==> src/rtl/fixed_sub_div_pkg.sv <==
// Shared constants and state encoding for the fixed-point subtract/divide block.
package fixed_pkg;

   localparam int DEF_DATA_WIDTH  = 16;
   localparam int DEF_FRACT_WIDTH = 8;

   // Saturation limits for the default Q8.8 format
   localparam logic [DEF_DATA_WIDTH-1:0] Q_MAX = {1'b0, {(DEF_DATA_WIDTH-1){1'b1}}};
   localparam logic [DEF_DATA_WIDTH-1:0] Q_MIN = {1'b1, {(DEF_DATA_WIDTH-1){1'b0}}};

   typedef enum logic [1:0] {
      IDLE = 2'd0,
      DIV  = 2'd1,
      DONE = 2'd2
   } div_state_t;

endpackage

==> src/rtl/udiv_restore_step.sv <==
// One restoring-division step: shift in a dividend bit, trial-subtract the divisor.
module udiv_restore_step #(
   parameter int W = 16
) (
   input  logic [W-1:0] rem_in,
   input  logic         bit_in,
   input  logic [W-1:0] divisor,
   output logic [W-1:0] rem_out,
   output logic         q_bit
);

   logic [W:0]   shifted;
   logic [W-1:0] trial;

   assign shifted = {rem_in, bit_in};
   // When the subtract succeeds the result is below the divisor, so W bits suffice
   assign trial   = shifted[W-1:0] - divisor;
   assign q_bit   = (shifted >= {1'b0, divisor});
   assign rem_out = q_bit ? trial : shifted[W-1:0];

endmodule

==> src/rtl/fixed_sub_div.sv <==
// x = (y - b) / w0 in signed fixed point, one quotient bit per clock.
module fixed_sub_div
   import fixed_pkg::*;
#(
   parameter int DATA_WIDTH  = DEF_DATA_WIDTH,
   parameter int FRACT_WIDTH = DEF_FRACT_WIDTH
) (
   input  logic                  clk,
   input  logic                  rst_n,
   input  logic                  in_valid,
   output logic                  in_ready,
   input  logic [DATA_WIDTH-1:0] y,
   input  logic [DATA_WIDTH-1:0] w0,
   input  logic [DATA_WIDTH-1:0] b,
   output logic                  out_valid,
   input  logic                  out_ready,
   output logic [DATA_WIDTH-1:0] x,
   output logic                  sat,
   output logic                  div_zero
);

   localparam int QW = DATA_WIDTH + FRACT_WIDTH + 1;
   localparam int CW = $clog2(QW + 1);
   localparam logic [DATA_WIDTH-1:0] X_MAX   = {1'b0, {(DATA_WIDTH-1){1'b1}}};
   localparam logic [DATA_WIDTH-1:0] X_MIN   = {1'b1, {(DATA_WIDTH-1){1'b0}}};
   localparam logic [QW-1:0]         POS_LIM = QW'((1 << (DATA_WIDTH-1)) - 1);
   localparam logic [QW-1:0]         NEG_LIM = POS_LIM + 1'b1;

   div_state_t state, next_state;

   logic [CW-1:0]         count;
   logic [QW-1:0]         dividend;   // dividend bits shift out the top, quotient bits in the bottom
   logic [DATA_WIDTH-1:0] divisor;
   logic [DATA_WIDTH-1:0] rem;
   logic                  neg;

   logic                  accept, w_zero, last_step, handshake;
   logic [DATA_WIDTH:0]   diff, diff_mag;
   logic [DATA_WIDTH-1:0] w_mag, rem_next, x_res, x_dz;
   logic                  q_bit, sat_res;
   logic [QW-1:0]         q_final;
   logic                  in_ready_n, out_valid_n;

   assign accept    = in_valid && in_ready;
   assign handshake = out_valid && out_ready;
   assign w_zero    = (w0 == '0);
   assign last_step = (count == CW'(QW-1));

   // Sign-extended difference cannot overflow at DATA_WIDTH+1 bits
   assign diff     = {y[DATA_WIDTH-1], y} - {b[DATA_WIDTH-1], b};
   assign diff_mag = diff[DATA_WIDTH] ? -diff : diff;
   assign w_mag    = w0[DATA_WIDTH-1] ? -w0 : w0;
   assign x_dz     = (diff == '0) ? '0 : (diff[DATA_WIDTH] ? X_MIN : X_MAX);

   udiv_restore_step #(.W(DATA_WIDTH)) u_step (
      .rem_in  (rem),
      .bit_in  (dividend[QW-1]),
      .divisor (divisor),
      .rem_out (rem_next),
      .q_bit   (q_bit)
   );

   assign q_final = {dividend[QW-2:0], q_bit};

   // Apply sign and clamp the finished magnitude
   always_comb begin
      x_res   = neg ? -q_final[DATA_WIDTH-1:0] : q_final[DATA_WIDTH-1:0];
      sat_res = 1'b0;
      if (!neg && (q_final > POS_LIM)) begin
         x_res   = X_MAX;
         sat_res = 1'b1;
      end else if (neg && (q_final > NEG_LIM)) begin
         x_res   = X_MIN;
         sat_res = 1'b1;
      end
   end

   // State register
   always_ff @(posedge clk or negedge rst_n) begin
      if (!rst_n) state <= IDLE;
      else        state <= next_state;
   end

   // Next-state logic
   always_comb begin
      next_state = state;
      case (state)
         IDLE:    if (accept) next_state = w_zero ? DONE : DIV;
         DIV:     if (last_step) next_state = DONE;
         DONE:    if (handshake) next_state = IDLE;
         default: next_state = IDLE;
      endcase
   end

   // Handshake outputs; out_valid trails DONE entry by one cycle
   always_comb begin
      in_ready_n  = (next_state == IDLE);
      out_valid_n = (state == DONE) && !handshake;
   end

   // Datapath and registered outputs
   always_ff @(posedge clk or negedge rst_n) begin
      if (!rst_n) begin
         in_ready  <= 1'b0;
         out_valid <= 1'b0;
         x         <= '0;
         sat       <= 1'b0;
         div_zero  <= 1'b0;
         count     <= '0;
         dividend  <= '0;
         divisor   <= '0;
         rem       <= '0;
         neg       <= 1'b0;
      end else begin
         in_ready  <= in_ready_n;
         out_valid <= out_valid_n;
         case (state)
            IDLE: if (accept) begin
               dividend <= {diff_mag, {FRACT_WIDTH{1'b0}}};
               divisor  <= w_mag;
               neg      <= diff[DATA_WIDTH] ^ w0[DATA_WIDTH-1];
               rem      <= '0;
               count    <= '0;
               if (w_zero) begin
                  x        <= x_dz;
                  sat      <= (diff != '0);
                  div_zero <= 1'b1;
               end
            end
            DIV: begin
               dividend <= q_final;
               rem      <= rem_next;
               count    <= count + 1'b1;
               if (last_step) begin
                  count <= '0;
                  x     <= x_res;
                  sat   <= sat_res;
               end
            end
            DONE: if (handshake) begin
               x        <= '0;
               sat      <= 1'b0;
               div_zero <= 1'b0;
            end
            default: ;
         endcase
      end
   end

endmodule

==> config.mk <==
export PLATFORM = asap7
export DESIGN_NAME = fixed_sub_div
export DESIGN_NICKNAME = d
export VERILOG_FILES = /design/src/rtl/fixed_sub_div_pkg.sv /design/src/rtl/udiv_restore_step.sv /design/src/rtl/fixed_sub_div.sv
export SDC_FILE = /design/constraint.sdc
export NUM_CORES = 1
export LEC_CHECK = 0
export BUFFER_PORTS_ARGS = -buffer_cell BUFx2_ASAP7_75t_R
export CAP_MARGIN = 20
export CORE_MARGIN = 2
export CORE_UTILIZATION = 30
export CORNER = WC
export CTS_BUF_LIST = BUFx8_ASAP7_75t_R
export DETAILED_ROUTE_END_ITERATION = 10
export GPL_ROUTABILITY_DRIVEN = 0
export PLACE_DENSITY = 0.52
export SETUP_SLACK_MARGIN = 40.0
export SLEW_MARGIN = 10
export SYNTH_ARGS = -nofsm -noshare
export SYNTH_HDL_FRONTEND = slang
export SYNTH_HIERARCHICAL = 1
export SYNTH_MINIMUM_KEEP_SIZE = 0
export SYNTH_SLANG_ARGS = --single-unit
==> constraint.sdc <==
# times in ps, capacitances in fF
create_clock -name clk -period 1680 [get_ports clk]
set_input_delay 0 -clock clk [delete_from_list [all_inputs] [get_ports clk]]
set_output_delay 0 -clock clk [all_outputs]
set_load 1 [all_outputs]
==> summary.md, run 1 <==
| Metric | Value |
|---|---|
| Status | finished clean |
| M4 WL | 111 microns |
| Grt ovf | 0 |
| DRC | 0 |
| Worst VDD drop | 0.784 mV |
| Setup TNS | 0 ps |
| Seq/Total Area, Yosys | 29.8% |
| Fmax | 954 MHz |
| TritonCTS clock tree | done |
| Worst r2r dst | x[8] |
| R2R Setup Slk | 632 ps |
| CP required | 1722 ps |
| Critical path endpoint category | flop |
| Main area contributors after synthesis | DFFASRHQNx1, XNOR2x2, AO21x1 |
| GRT Overall Usage | 5.19% |
| Crit path from | rem[4] |
| Synthesis-to-finish area growth | 12.4% |
| Highest routed layer | M5 |
| Least-Margin Pin Slew | 255 ps |
| Max Buffers Root-to-Sink | 2 |
| Relative slew slack | 20.2% |
| FF-to-FF Start | rem[4] |
| Number of synthesis warnings | 33 |
| Core area | 352 sq um |
| H-Tree Depth | 3 |
| Setup Skew | 5.49 ps |
| DIE WIDTH | 23.0 microns |
| N_diodes | 0 |
| DRT Pass-1 Iters | 4 |
| Layout net count | 1023 |
| Fraction of layout cells with a size suffix above 1 | 37.9% |
| RSZ-0062 raised after global routing | false |
| Starting Density | 30.7% |
| Final setup vio count | 0 |
| Synth Cell Area | 108 sq um |
| Vias | 7618 |
| Synth unique cells | 44 |
| Chip height | 23.0 microns |
| Root Buffer | BUFx8 |
| R2r worst-path depth | 18 |
| CTS Buf Count | 9 |
| Pin count of the biggest net entering global routing | 44 |
| Hold slack | 3.48 ps |
| Yosys reg bits | 85 |
| Clock latency on the worst-skew pair | 80 ps |
| Most used DFF post-synth | DFFASRHQNx1 |
| Fin. max-slew vios | 0 |
| Antenna Nets Post-Route | 0 |
| Vias in the first global route | 6941 |
| Post-CTS Setup Repair Bufs | 0 |
| Initial DRC Count | 198 |
| Syn_area_per_cell | 0.132 sq um |
| Startpoint types | flop |
| Top-Level Pins | 72 |
| Leakage power | 1.13 uW |
| FFs w/ async S/R, synth | 100% |
| Critical path destination | x[8] |
| Detailed placement HPWL | 1720 microns |
| Worst Path Max Fanout | 19 |
| # Max-Cap Violations | 0 |
| Crit path kind | flop to flop |
| DR vias/cell | 6.86 |
| First-pass GRT wire length | 3620 microns |
| Fin crit period | 1048 ps |
| Mapped Cells | 822 |
| Synth top area share | 29.8% |
| Clock sinks | 85 |
| DRT Wirelength | 2250 microns |
| M3 WL post-DR | 1100 microns |
| Post-synth top cells | INVx1, DFFASRHQNx1, XNOR2x2 |
| Worst Hold Class | input port to flop |
| Arrival time worst endpoint | 1090 ps |
| Post-route clock period utilization | 62.4% |
| Site row count | 69 |
| Hold path start | w0[12] |
| WL/cell | 2.03 microns |
| Post-synth top area cell | DFFASRHQNx1 |
| Most common cell in the netlist | INVx1 |
| Fillers | 1784 |
| Post-CTS Hold Fix Bufs | 25 |
| Wire length on M2 | 972 microns |
| Clk slew on worst S/H paths | 27 ps |
| Cell Pwr Density | 3460 mW/mm^2 |
| Final hold viol count | 0 |
| Die ar. | 528 sq um |
| Buffers added on ports | 71 |
[power breakdown]
| group | leakage (uW) | internal [uW] | switching (uW) |
|---|---|---|---|
| combinational | 0.888 | 149 | 131 |
| clock | 0.0401 | 17.0 | 17.7 |
| sequential | 0.203 | 82.9 | 21.4 |
[cell families (layout without fill, tap and decap cells)]
kind of cell    count (synthesis)  after routing  synth area share [%]
xor+xnor                       96             96                  14.4
simple gates                  215            215                  18.3
buf+inv                       165            232                  8.42
flops                          85             85                  29.8
compound gates                244            244                  26.9
other cells                     1             85                0.0404
fa+ha+maj                      16             16                  2.14
[flip-flops by register name, summed over array words and instances (netlist names)]
| signal | flops |
|---|---|
| state | 2 |
| in_ready | 1 |
| count | 5 |
| divisor | 16 |
| sat | 1 |
| rem | 16 |
| x | 16 |
| dividend | 25 |
| out_valid | 1 |
| neg | 1 |
| div_zero | 1 |
[worst min-delay path by stage]
stage | endpoint | slack (ps) | cells after the start
2_1_floorplan | count[0] | -28 | 0
3_3_place_gp | divisor[6] | 40 | 1
3_5_place_dp | divisor[7] | 41 | 1
4_1_cts | divisor[10] | 1 | 5
5_1_grt | divisor[14] | 3 | 5
6_report | divisor[12] | 3 | 5
[critical path, stage by stage, from the launching register on]
cell and delay [ps]:
DFFASRHQNx1 82, INVx1 43, XNOR2x1 47, AND2x2 41, AO32x1 48, AO21x2 50, AO21x1 42, AOI221x1 44
INVx2 83, INVx1 55, AND5x1 80, AND3x1 55, AND4x1 64, AND4x1 60, OR2x2 34, AO21x1 34
NAND2x1 54, OR3x1 65, AOI22x1 22
[area by class of cell]
class / count / area (sq um) / area share [%]
Multi-Input combinational cell: 571 / 66.8 / 55.0
Clock inverter: 6 / 0.467 / 0.384
Clock buffer: 10 / 1.75 / 1.44
Timing Repair Buffer: 102 / 7.57 / 6.22
Sequential cell: 85 / 32.2 / 26.5
Tap cell: 138 / 4.02 / 3.31
Tie cell: 85 / 3.72 / 3.06
Inverter: 114 / 5.03 / 4.14
[layout by cell type, fill, tap and decap left out, types with 3 or more instances in the layout]
master	synthesis	layout
INVx1	112	113
BUFx2	46	98
DFFASRHQNx1	85	85
TIEHIx1	1	85
XNOR2x2	72	72
AO21x1	66	65
AND2x2	53	53
OA21x2	35	35
NAND2x1	34	34
OR2x2	30	30
AND3x1	29	29
OAI22x1	26	26
OR3x1	23	23
AO32x1	21	21
AOI22x1	19	19
AOI21x1	17	17
NOR2x1	17	17
OA211x2	16	16
OAI21x1	15	15
MAJx2	13	13
XNOR2x1	12	12
XOR2x2	11	11
AND4x1	11	11
BUFx8	0	10
NAND2x2	8	8
AO221x1	7	7
AO31x2	7	7
AO22x1	6	6
OR4x1	4	4
AOI221x1	3	3
FAx1	3	3
INVx2	1	3
[through the flow]
| stage | instance area (sq um) | setup slack [ps] | utilization (%) | power (uW) | std cells |
|---|---|---|---|---|---|
| after floorplan | 112 | 723 | - | 374 | 906 |
| after global routing | 122 | 583 | 34.5 | 441 | 1111 |
| after CTS | 122 | 630 | 34.5 | 423 | 1111 |
| after global placement | 117 | 652 | 33.4 | 387 | 1070 |
| after detailed placement | 117 | 632 | 33.4 | 388 | 1070 |
| final | 122 | 632 | 34.5 | 420 | 1111 |
[metal layers]
layer,vias to the layer above,track usage [%]
M7,-,0
M2,4349,12.0
M6,0,0
M5,0,1.69
M1,2978,-
M3,233,10.3
M4,58,1.23
Power figures use the tool's default switching activity.
==> run 2, diff against run 1 <==
Clock period 1680 ps to 980 ps, I/O delays scaled along.
==> run 2 against run 1 <==
  * Routed wire length grew 1.6%
  * Sequential cell count is the same
  * Cell area grew 0.77%
  * Clock skew shrank 0.62 ps
  * Largest cell class unchanged
  * Power grew 73%
==> summary.md, run 2 (synthesis results as in run 1) <==
| Metric | Value |
|---|---|
| Sw Share | 40.6% (+0.19 points) |
| N_diodes | 0 (unchanged) |
| Vias | 7637 (+0.25%) |
| Clk slew on worst S/H paths | 26 ps (about the same) |
| DR vias/cell | 6.84 (-0.29%) |
| Gate power share | 67.5% (+0.7 points) |
| Least-Margin Pin Slew | 226 ps (-29.9 ps) |
| Fraction of layout cells with a size suffix above 1 | 39.6% (+1.7 points) |
| CP max stage cell | DFFASRHQNx1 |
| Placed cells | 1074 (+0.37%) |
| Fin crit period | 907 ps (-141 ps) |
| # Max-Cap Violations | 0 (unchanged) |
| Grt ovf | 0 (unchanged) |
| Site row count | 69 (unchanged) |
| Root Buffer | BUFx8 |
| Fillers | 1772 (-0.67%) |
| Buffers added on ports | 71 (unchanged) |
| Die ar. | 528 sq um (unchanged) |
| Startpoint types | flop |
| Status | finished clean |
| RSZ-0062 raised after global routing | false |
| Synthesis-to-finish area growth | 13.3% |
| Setup TNS | 0 ps (unchanged) |
| Initial DRC Count | 169 (-15%) |
| CP cell instances | INVx2 -> XNOR2x1 -> OA211x2 -> OA21x2 -> AO21x2 -> AO21x1 -> AOI221x1 -> INVx2 -> INVx1 -> AND5x1 -> AND3x2 -> AND4x1 -> AND4x1 -> OR2x2 -> AO21x2 -> NAND2x2 -> OR3x1 -> AOI22x1 |
| Cell Pwr Density | 5920 mW/mm^2 (+71%) |
| Final setup vio count | 0 (unchanged) |
| DRT Pass-1 Iters | 4 (unchanged) |
| Crit path kind | flop to flop |
| DRT Wirelength | 2290 microns (+1.6%) |
| Fin cells | 1117 (+0.54%) |
| WL/cell | 2.05 microns (+1.1%) |
| Final hold viol count | 0 (unchanged) |
| Total net switching power | 294 uW (+73%) |
| Most frequent cells in the layout | INVx1, BUFx2, DFFASRHQNx1, TIEHIx1, XNOR2x2 |
| Leakage power | 1.15 uW (+1.3%) |
| Core area | 352 sq um (unchanged) |
| Largest stage delay on the critical path | 88 ps (+5 ps) |
| Fin. max-slew vios | 0 (unchanged) |
| DRC | 0 (unchanged) |
| Max reg flops | 25 (unchanged) |
| Max Buffers Root-to-Sink | 2 (unchanged) |
| Detailed placement HPWL | 1750 microns (+1.9%) |
| Fin area | 123 sq um (+0.77%) |
| H-Tree Depth | 3 (unchanged) |
| Critical path endpoint category | flop |
| Clock latency on the worst-skew pair | 79 ps (about the same) |
| Clock sinks | 85 (unchanged) |
| CTS Buf Count | 9 (unchanged) |
| Post-route clock period utilization | 92.5% (+30 points) |
| First-pass GRT wire length | 3600 microns (-0.69%) |
| Setup Skew | 4.87 ps (-0.617 ps) |
| Vias in the first global route | 6944 (+0.043%) |
| Layout net count | 1030 (+0.68%) |
| Top-Level Pins | 72 (unchanged) |
| GRT Overall Usage | 5.15% (-0.039 points) |
| Pin count of the biggest net entering global routing | 51 (+16%) |
| DP Area | 118 sq um (+0.32%) |
| DIE WIDTH | 23.0 microns (unchanged) |
| Worst VDD drop | 1.48 mV (+89%) |
| TritonCTS clock tree | done |
| Worst Path Max Fanout | 7 (-12) |
| Largest Register | dividend |
| CP required | 1022 ps (-700 ps) |
| Relative slew slack | 29.5% (+9.3 points) |
| Clk pwr share | 7.8% (-0.5 points) |
| Starting Density | 30.7% (unchanged) |
| Fmax | 1100 MHz (+16%) |
| Worst Hold Class | input port to flop |
| Chip height | 23.0 microns (unchanged) |
| Arrival time worst endpoint | 949 ps (-141 ps) |
| Antenna Nets Post-Route | 0 (unchanged) |
| Flop pwr share | 24.7% (-0.2 points) |
| Internal | 430 uW (+72%) |
-- run 2: area by class of cell --
| cell class | count | area (sq um) | area share [%] |
|---|---|---|---|
| well taps | 138 | 4.02 | 3.28 |
| repair buffers | 108 | 8.11 | 6.62 |
| clock buffers | 9 | 1.57 | 1.29 |
| multi-input cells | 572 | 67.1 | 54.7 |
| clock inverters | 6 | 0.671 | 0.547 |
| flip-flops and latches | 85 | 32.2 | 26.3 |
| tie cells | 85 | 3.72 | 3.03 |
| inverters | 114 | 5.16 | 4.21 |
-- run 2: what timing repair did --
item	in CTS	in global routing
hold buffers	23	0
setup endpoints to repair	0	14
hold endpoints to repair	69	0
setup buffers	0	4
-- run 2: path summary, 6_finish.rpt --
| check | cells after the start | to | slack (ps) | startpoint |
|---|---|---|---|---|
| setup / recovery | 18 | x[9] | 73 | rem[3] |
| hold / removal | 4 | dividend[12] | 5 | in_valid |
| setup reg to reg | 18 | x[9] | 73 | rem[3] |
| hold reg to reg | 1 | divisor[15] | 82 | divisor[15] |
| max in group asynchronous | 4 | x[3] | 909 | rst_n |
| min in group asynchronous | 4 | divisor[6] | 10 | rst_n |
-- run 2: power by group through the flow --
stage          sequential [uW]  clock [uW]  combinational (uW)
6_report                   179        56.4                 490
5_1_grt                    183        60.4                 516
4_1_cts                    179        57.8                 488
3_5_place_dp               181           0                 486
3_3_place_gp               182           0                 483
2_1_floorplan              172           0                 470
-- run 2: routing by layer --
metal  vias up  global-route usage, %  wire [microns]
M4          61                   1.25             122
M2        4318                   12.0             987
M3         261                   10.2            1100
M5           2                   1.57              75
M6           0                      0               0
M7           -                      0               0
M1        2995                      -               -
-- run 2: worst max-delay path, delay by kind of cell (launching register included) --
family                    cells  cell delay (ps)
AOI/OAI and AO/OA             7              288
xor gates and xnor gates      1               39
buffers and inverters         3               79
DFF                           1               88
and+or+nand+nor               7              372
-- run 2: through the flow --
step / hold slack [ps] / utilization, % / worst slack, ps / total power [uW]
2_1_floorplan: -28.2 / - / 40.2 / 642
3_3_place_gp: 47.4 / 33.5 / 56.6 / 665
3_5_place_dp: 46.9 / 33.5 / 45.2 / 667
4_1_cts: 1.42 / 34.6 / 41.3 / 725
5_1_grt: 1.74 / 34.8 / 42.5 / 759
6_report: 4.69 / 34.8 / 73.3 / 725
==> run 3, diff against run 2 <==
Settings changed: BUFFER_PORTS_ARGS -buffer_cell BUFx2_ASAP7_75t_R to default, DONT_BUFFER_PORTS from default to 1, PLACE_DENSITY 0.52 to 0.5.
==> run 3 against run 2 <==
  * Global-route usage barely moved
  * Setup slack improved by 2.2 ps
  * Clock power rose by 12%
  * Critical path depth did not move
  * Critical path type unchanged
  * Largest cell class unchanged
==> summary.md, run 3 (synthesis results as in run 1) <==
| Metric | Value |
|---|---|
| Status | finished clean |
| GRT Overall Usage | 5.18% (+0.029 points) |
| Crit path kind | flop to flop |
| Max Buffers Root-to-Sink | 2 (unchanged) |
| Clock latency on the worst-skew pair | 81 ps (+2 ps) |
| CP cell instances | INVx2 -> XNOR2x1 -> OA211x2 -> OA21x2 -> AO21x2 -> AO21x1 -> AOI221x1 -> INVx2 -> INVx1 -> AND5x1 -> AND3x2 -> AND4x1 -> AND4x1 -> OR2x2 -> AO21x2 -> NAND2x2 -> OR3x1 -> AOI22x1 |
| # Max-Cap Violations | 0 (unchanged) |
| Layout net count | 989 (-4.0%) |
| DIE WIDTH | 23.0 microns (unchanged) |
| Grt ovf | 0 (unchanged) |
| Final hold viol count | 0 (unchanged) |
| Setup TNS | 0 ps (unchanged) |
| Worst Path Max Fanout | 7 (unchanged) |
| Antenna Nets Post-Route | 0 (unchanged) |
| Setup Skew | 6.08 ps (+1.21 ps) |
| Arrival time worst endpoint | 949 ps (about the same) |
| R2R Setup Slk | 75 ps (+2 ps) |
| Root Buffer | BUFx8 |
| Worst Hold Class | input port to flop |
| DRT Pass-1 Iters | 4 (unchanged) |
| Buffers added on ports | 0 (-100%) |
| Max reg flops | 25 (unchanged) |
| Vias | 7467 (-2.2%) |
| Fin. max-slew vios | 0 (unchanged) |
| Commonest non-fill, non-tap cell in the layout | INVx1 |
| CP max stage cell | DFFASRHQNx1 |
| Fraction of layout cells with a size suffix above 1 | 37.2% (-2.5 points) |
| Fin area | 120 sq um (-1.9%) |
| Chip height | 23.0 microns (unchanged) |
| Leakage power | 1.12 uW (-2.0%) |
| Most frequent cells in the layout | INVx1, DFFASRHQNx1, TIEHIx1, XNOR2x2 |
| Overall Power | 721 uW (-0.57%) |
| DP Area | 113 sq um (-4.5%) |
| Vias in the first global route | 6897 (-0.68%) |
| Clock sinks | 85 (unchanged) |
| Pin count of the biggest net entering global routing | 86 (+69%) |
| Final setup vio count | 0 (unchanged) |
| Clk slew on worst S/H paths | 26 ps (about the same) |
| Post-route clock period utilization | 92.3% (-0.22 points) |
| Fin crit period | 905 ps (-2.18 ps) |
| TritonCTS clock tree | done |
| H-Tree Depth | 3 (unchanged) |
| WL/cell | 2.11 microns (+3.0%) |
| Critical path endpoint category | flop |
| Die ar. | 528 sq um (unchanged) |
| Initial DRC Count | 220 (+30%) |
| Synthesis-to-finish area growth | 11.2% |
| DRT Wirelength | 2270 microns (-0.66%) |
| Detailed placement HPWL | 1710 microns (-2.0%) |
| Fin cells | 1077 (-3.6%) |
| CP required | 1024 ps (+2 ps) |
| Relative slew slack | 27.8% (-1.7 points) |
| Fmax | 1110 MHz (+0.24%) |
| Site row count | 69 (unchanged) |
| N_diodes | 0 (unchanged) |
| Core area | 352 sq um (unchanged) |
| Startpoint types | flop |
| RSZ-0062 raised after global routing | false |
| CTS Buf Count | 9 (unchanged) |
| Largest Register | dividend |
| Top-Level Pins | 72 (unchanged) |
| DRC | 0 (unchanged) |
| DR vias/cell | 6.93 (+1.4%) |
| Worst VDD drop | 1.56 mV (+5.0%) |
| First-pass GRT wire length | 3600 microns (unchanged) |
| Starting Density | 30.7% (unchanged) |
| Placed cells | 1002 (-6.7%) |
| Cell Pwr Density | 6000 mW/mm^2 (+1.3%) |
| Largest stage delay on the critical path | 98 ps (+11 ps) |
| Least-Margin Pin Slew | 231 ps (+5.48 ps) |
-- run 3: area by class of cell --
| class | count | area [sq um] |
|---|---|---|
| clock buffer | 10 | 1.75 |
| clock inverter | 6 | 1.21 |
| fill | 1739 | 232 |
| inverter | 114 | 5.18 |
| multi-input combinational | 572 | 67.1 |
| sequential | 85 | 32.2 |
| tap | 138 | 4.02 |
| tie | 85 | 3.72 |
| timing repair buffer | 67 | 5.10 |
-- run 3: power breakdown --
group | switching (uW) | internal [uW]
logic | 224 | 254
registers | 37.1 | 142
clock network | 32.5 | 30.3
total | 294 | 426
-- run 3: metrics by stage --
step	setup WS (ps)	utilization, %	hold WS (ps)
CTS	53.4	34.0	0.000666
floorplan	40.2	-	-28.2
global placement	52.6	32.0	-23.5
finish	75.5	34.2	4.77
detailed placement	38.8	32.0	-23.7
global route	40.8	34.2	0.341
-- run 3: critical path: cells and delay by family, from the launching register on --
kind | cells | cell delay, ps
AO/OA/AOI/OAI | 7 | 288
buffers and inverters | 3 | 74
XOR/XNOR | 1 | 36
flip-flops | 1 | 98
AND/OR/NAND/NOR | 7 | 371
-- run 3: timing repair --
| action | CTS | global route |
|---|---|---|
| setup endpoints to repair | 4 | 14 |
| setup buffers | 0 | 2 |
| pin swaps | 0 | 2 |
| hold buffers | 56 | 0 |
| endpoints found under the hold margin | 110 | 0 |
| cloned | 0 | 1 |
-- run 3: metal layers --
layer / GRT usage (%) / up-vias / wire (microns)
M1: - / 2908 / -
M2: 11.8 / 4238 / 940
M3: 10.2 / 263 / 1100
M4: 1.79 / 58 / 156
M5: 1.39 / 0 / 71
M6: 0 / 0 / 0
M7: 0 / - / 0
-- run 3: worst paths after layout --
path	startpoint	end	cells after the start
setup reg to reg	divisor[4]	x[7]	18
hold reg to reg	x[10]	x[10]	1
min in group asynchronous	rst_n	rem[5]	4
setup / recovery	divisor[4]	x[7]	18
max in group asynchronous	rst_n	x[15]	4
hold / removal	in_valid	dividend[12]	4
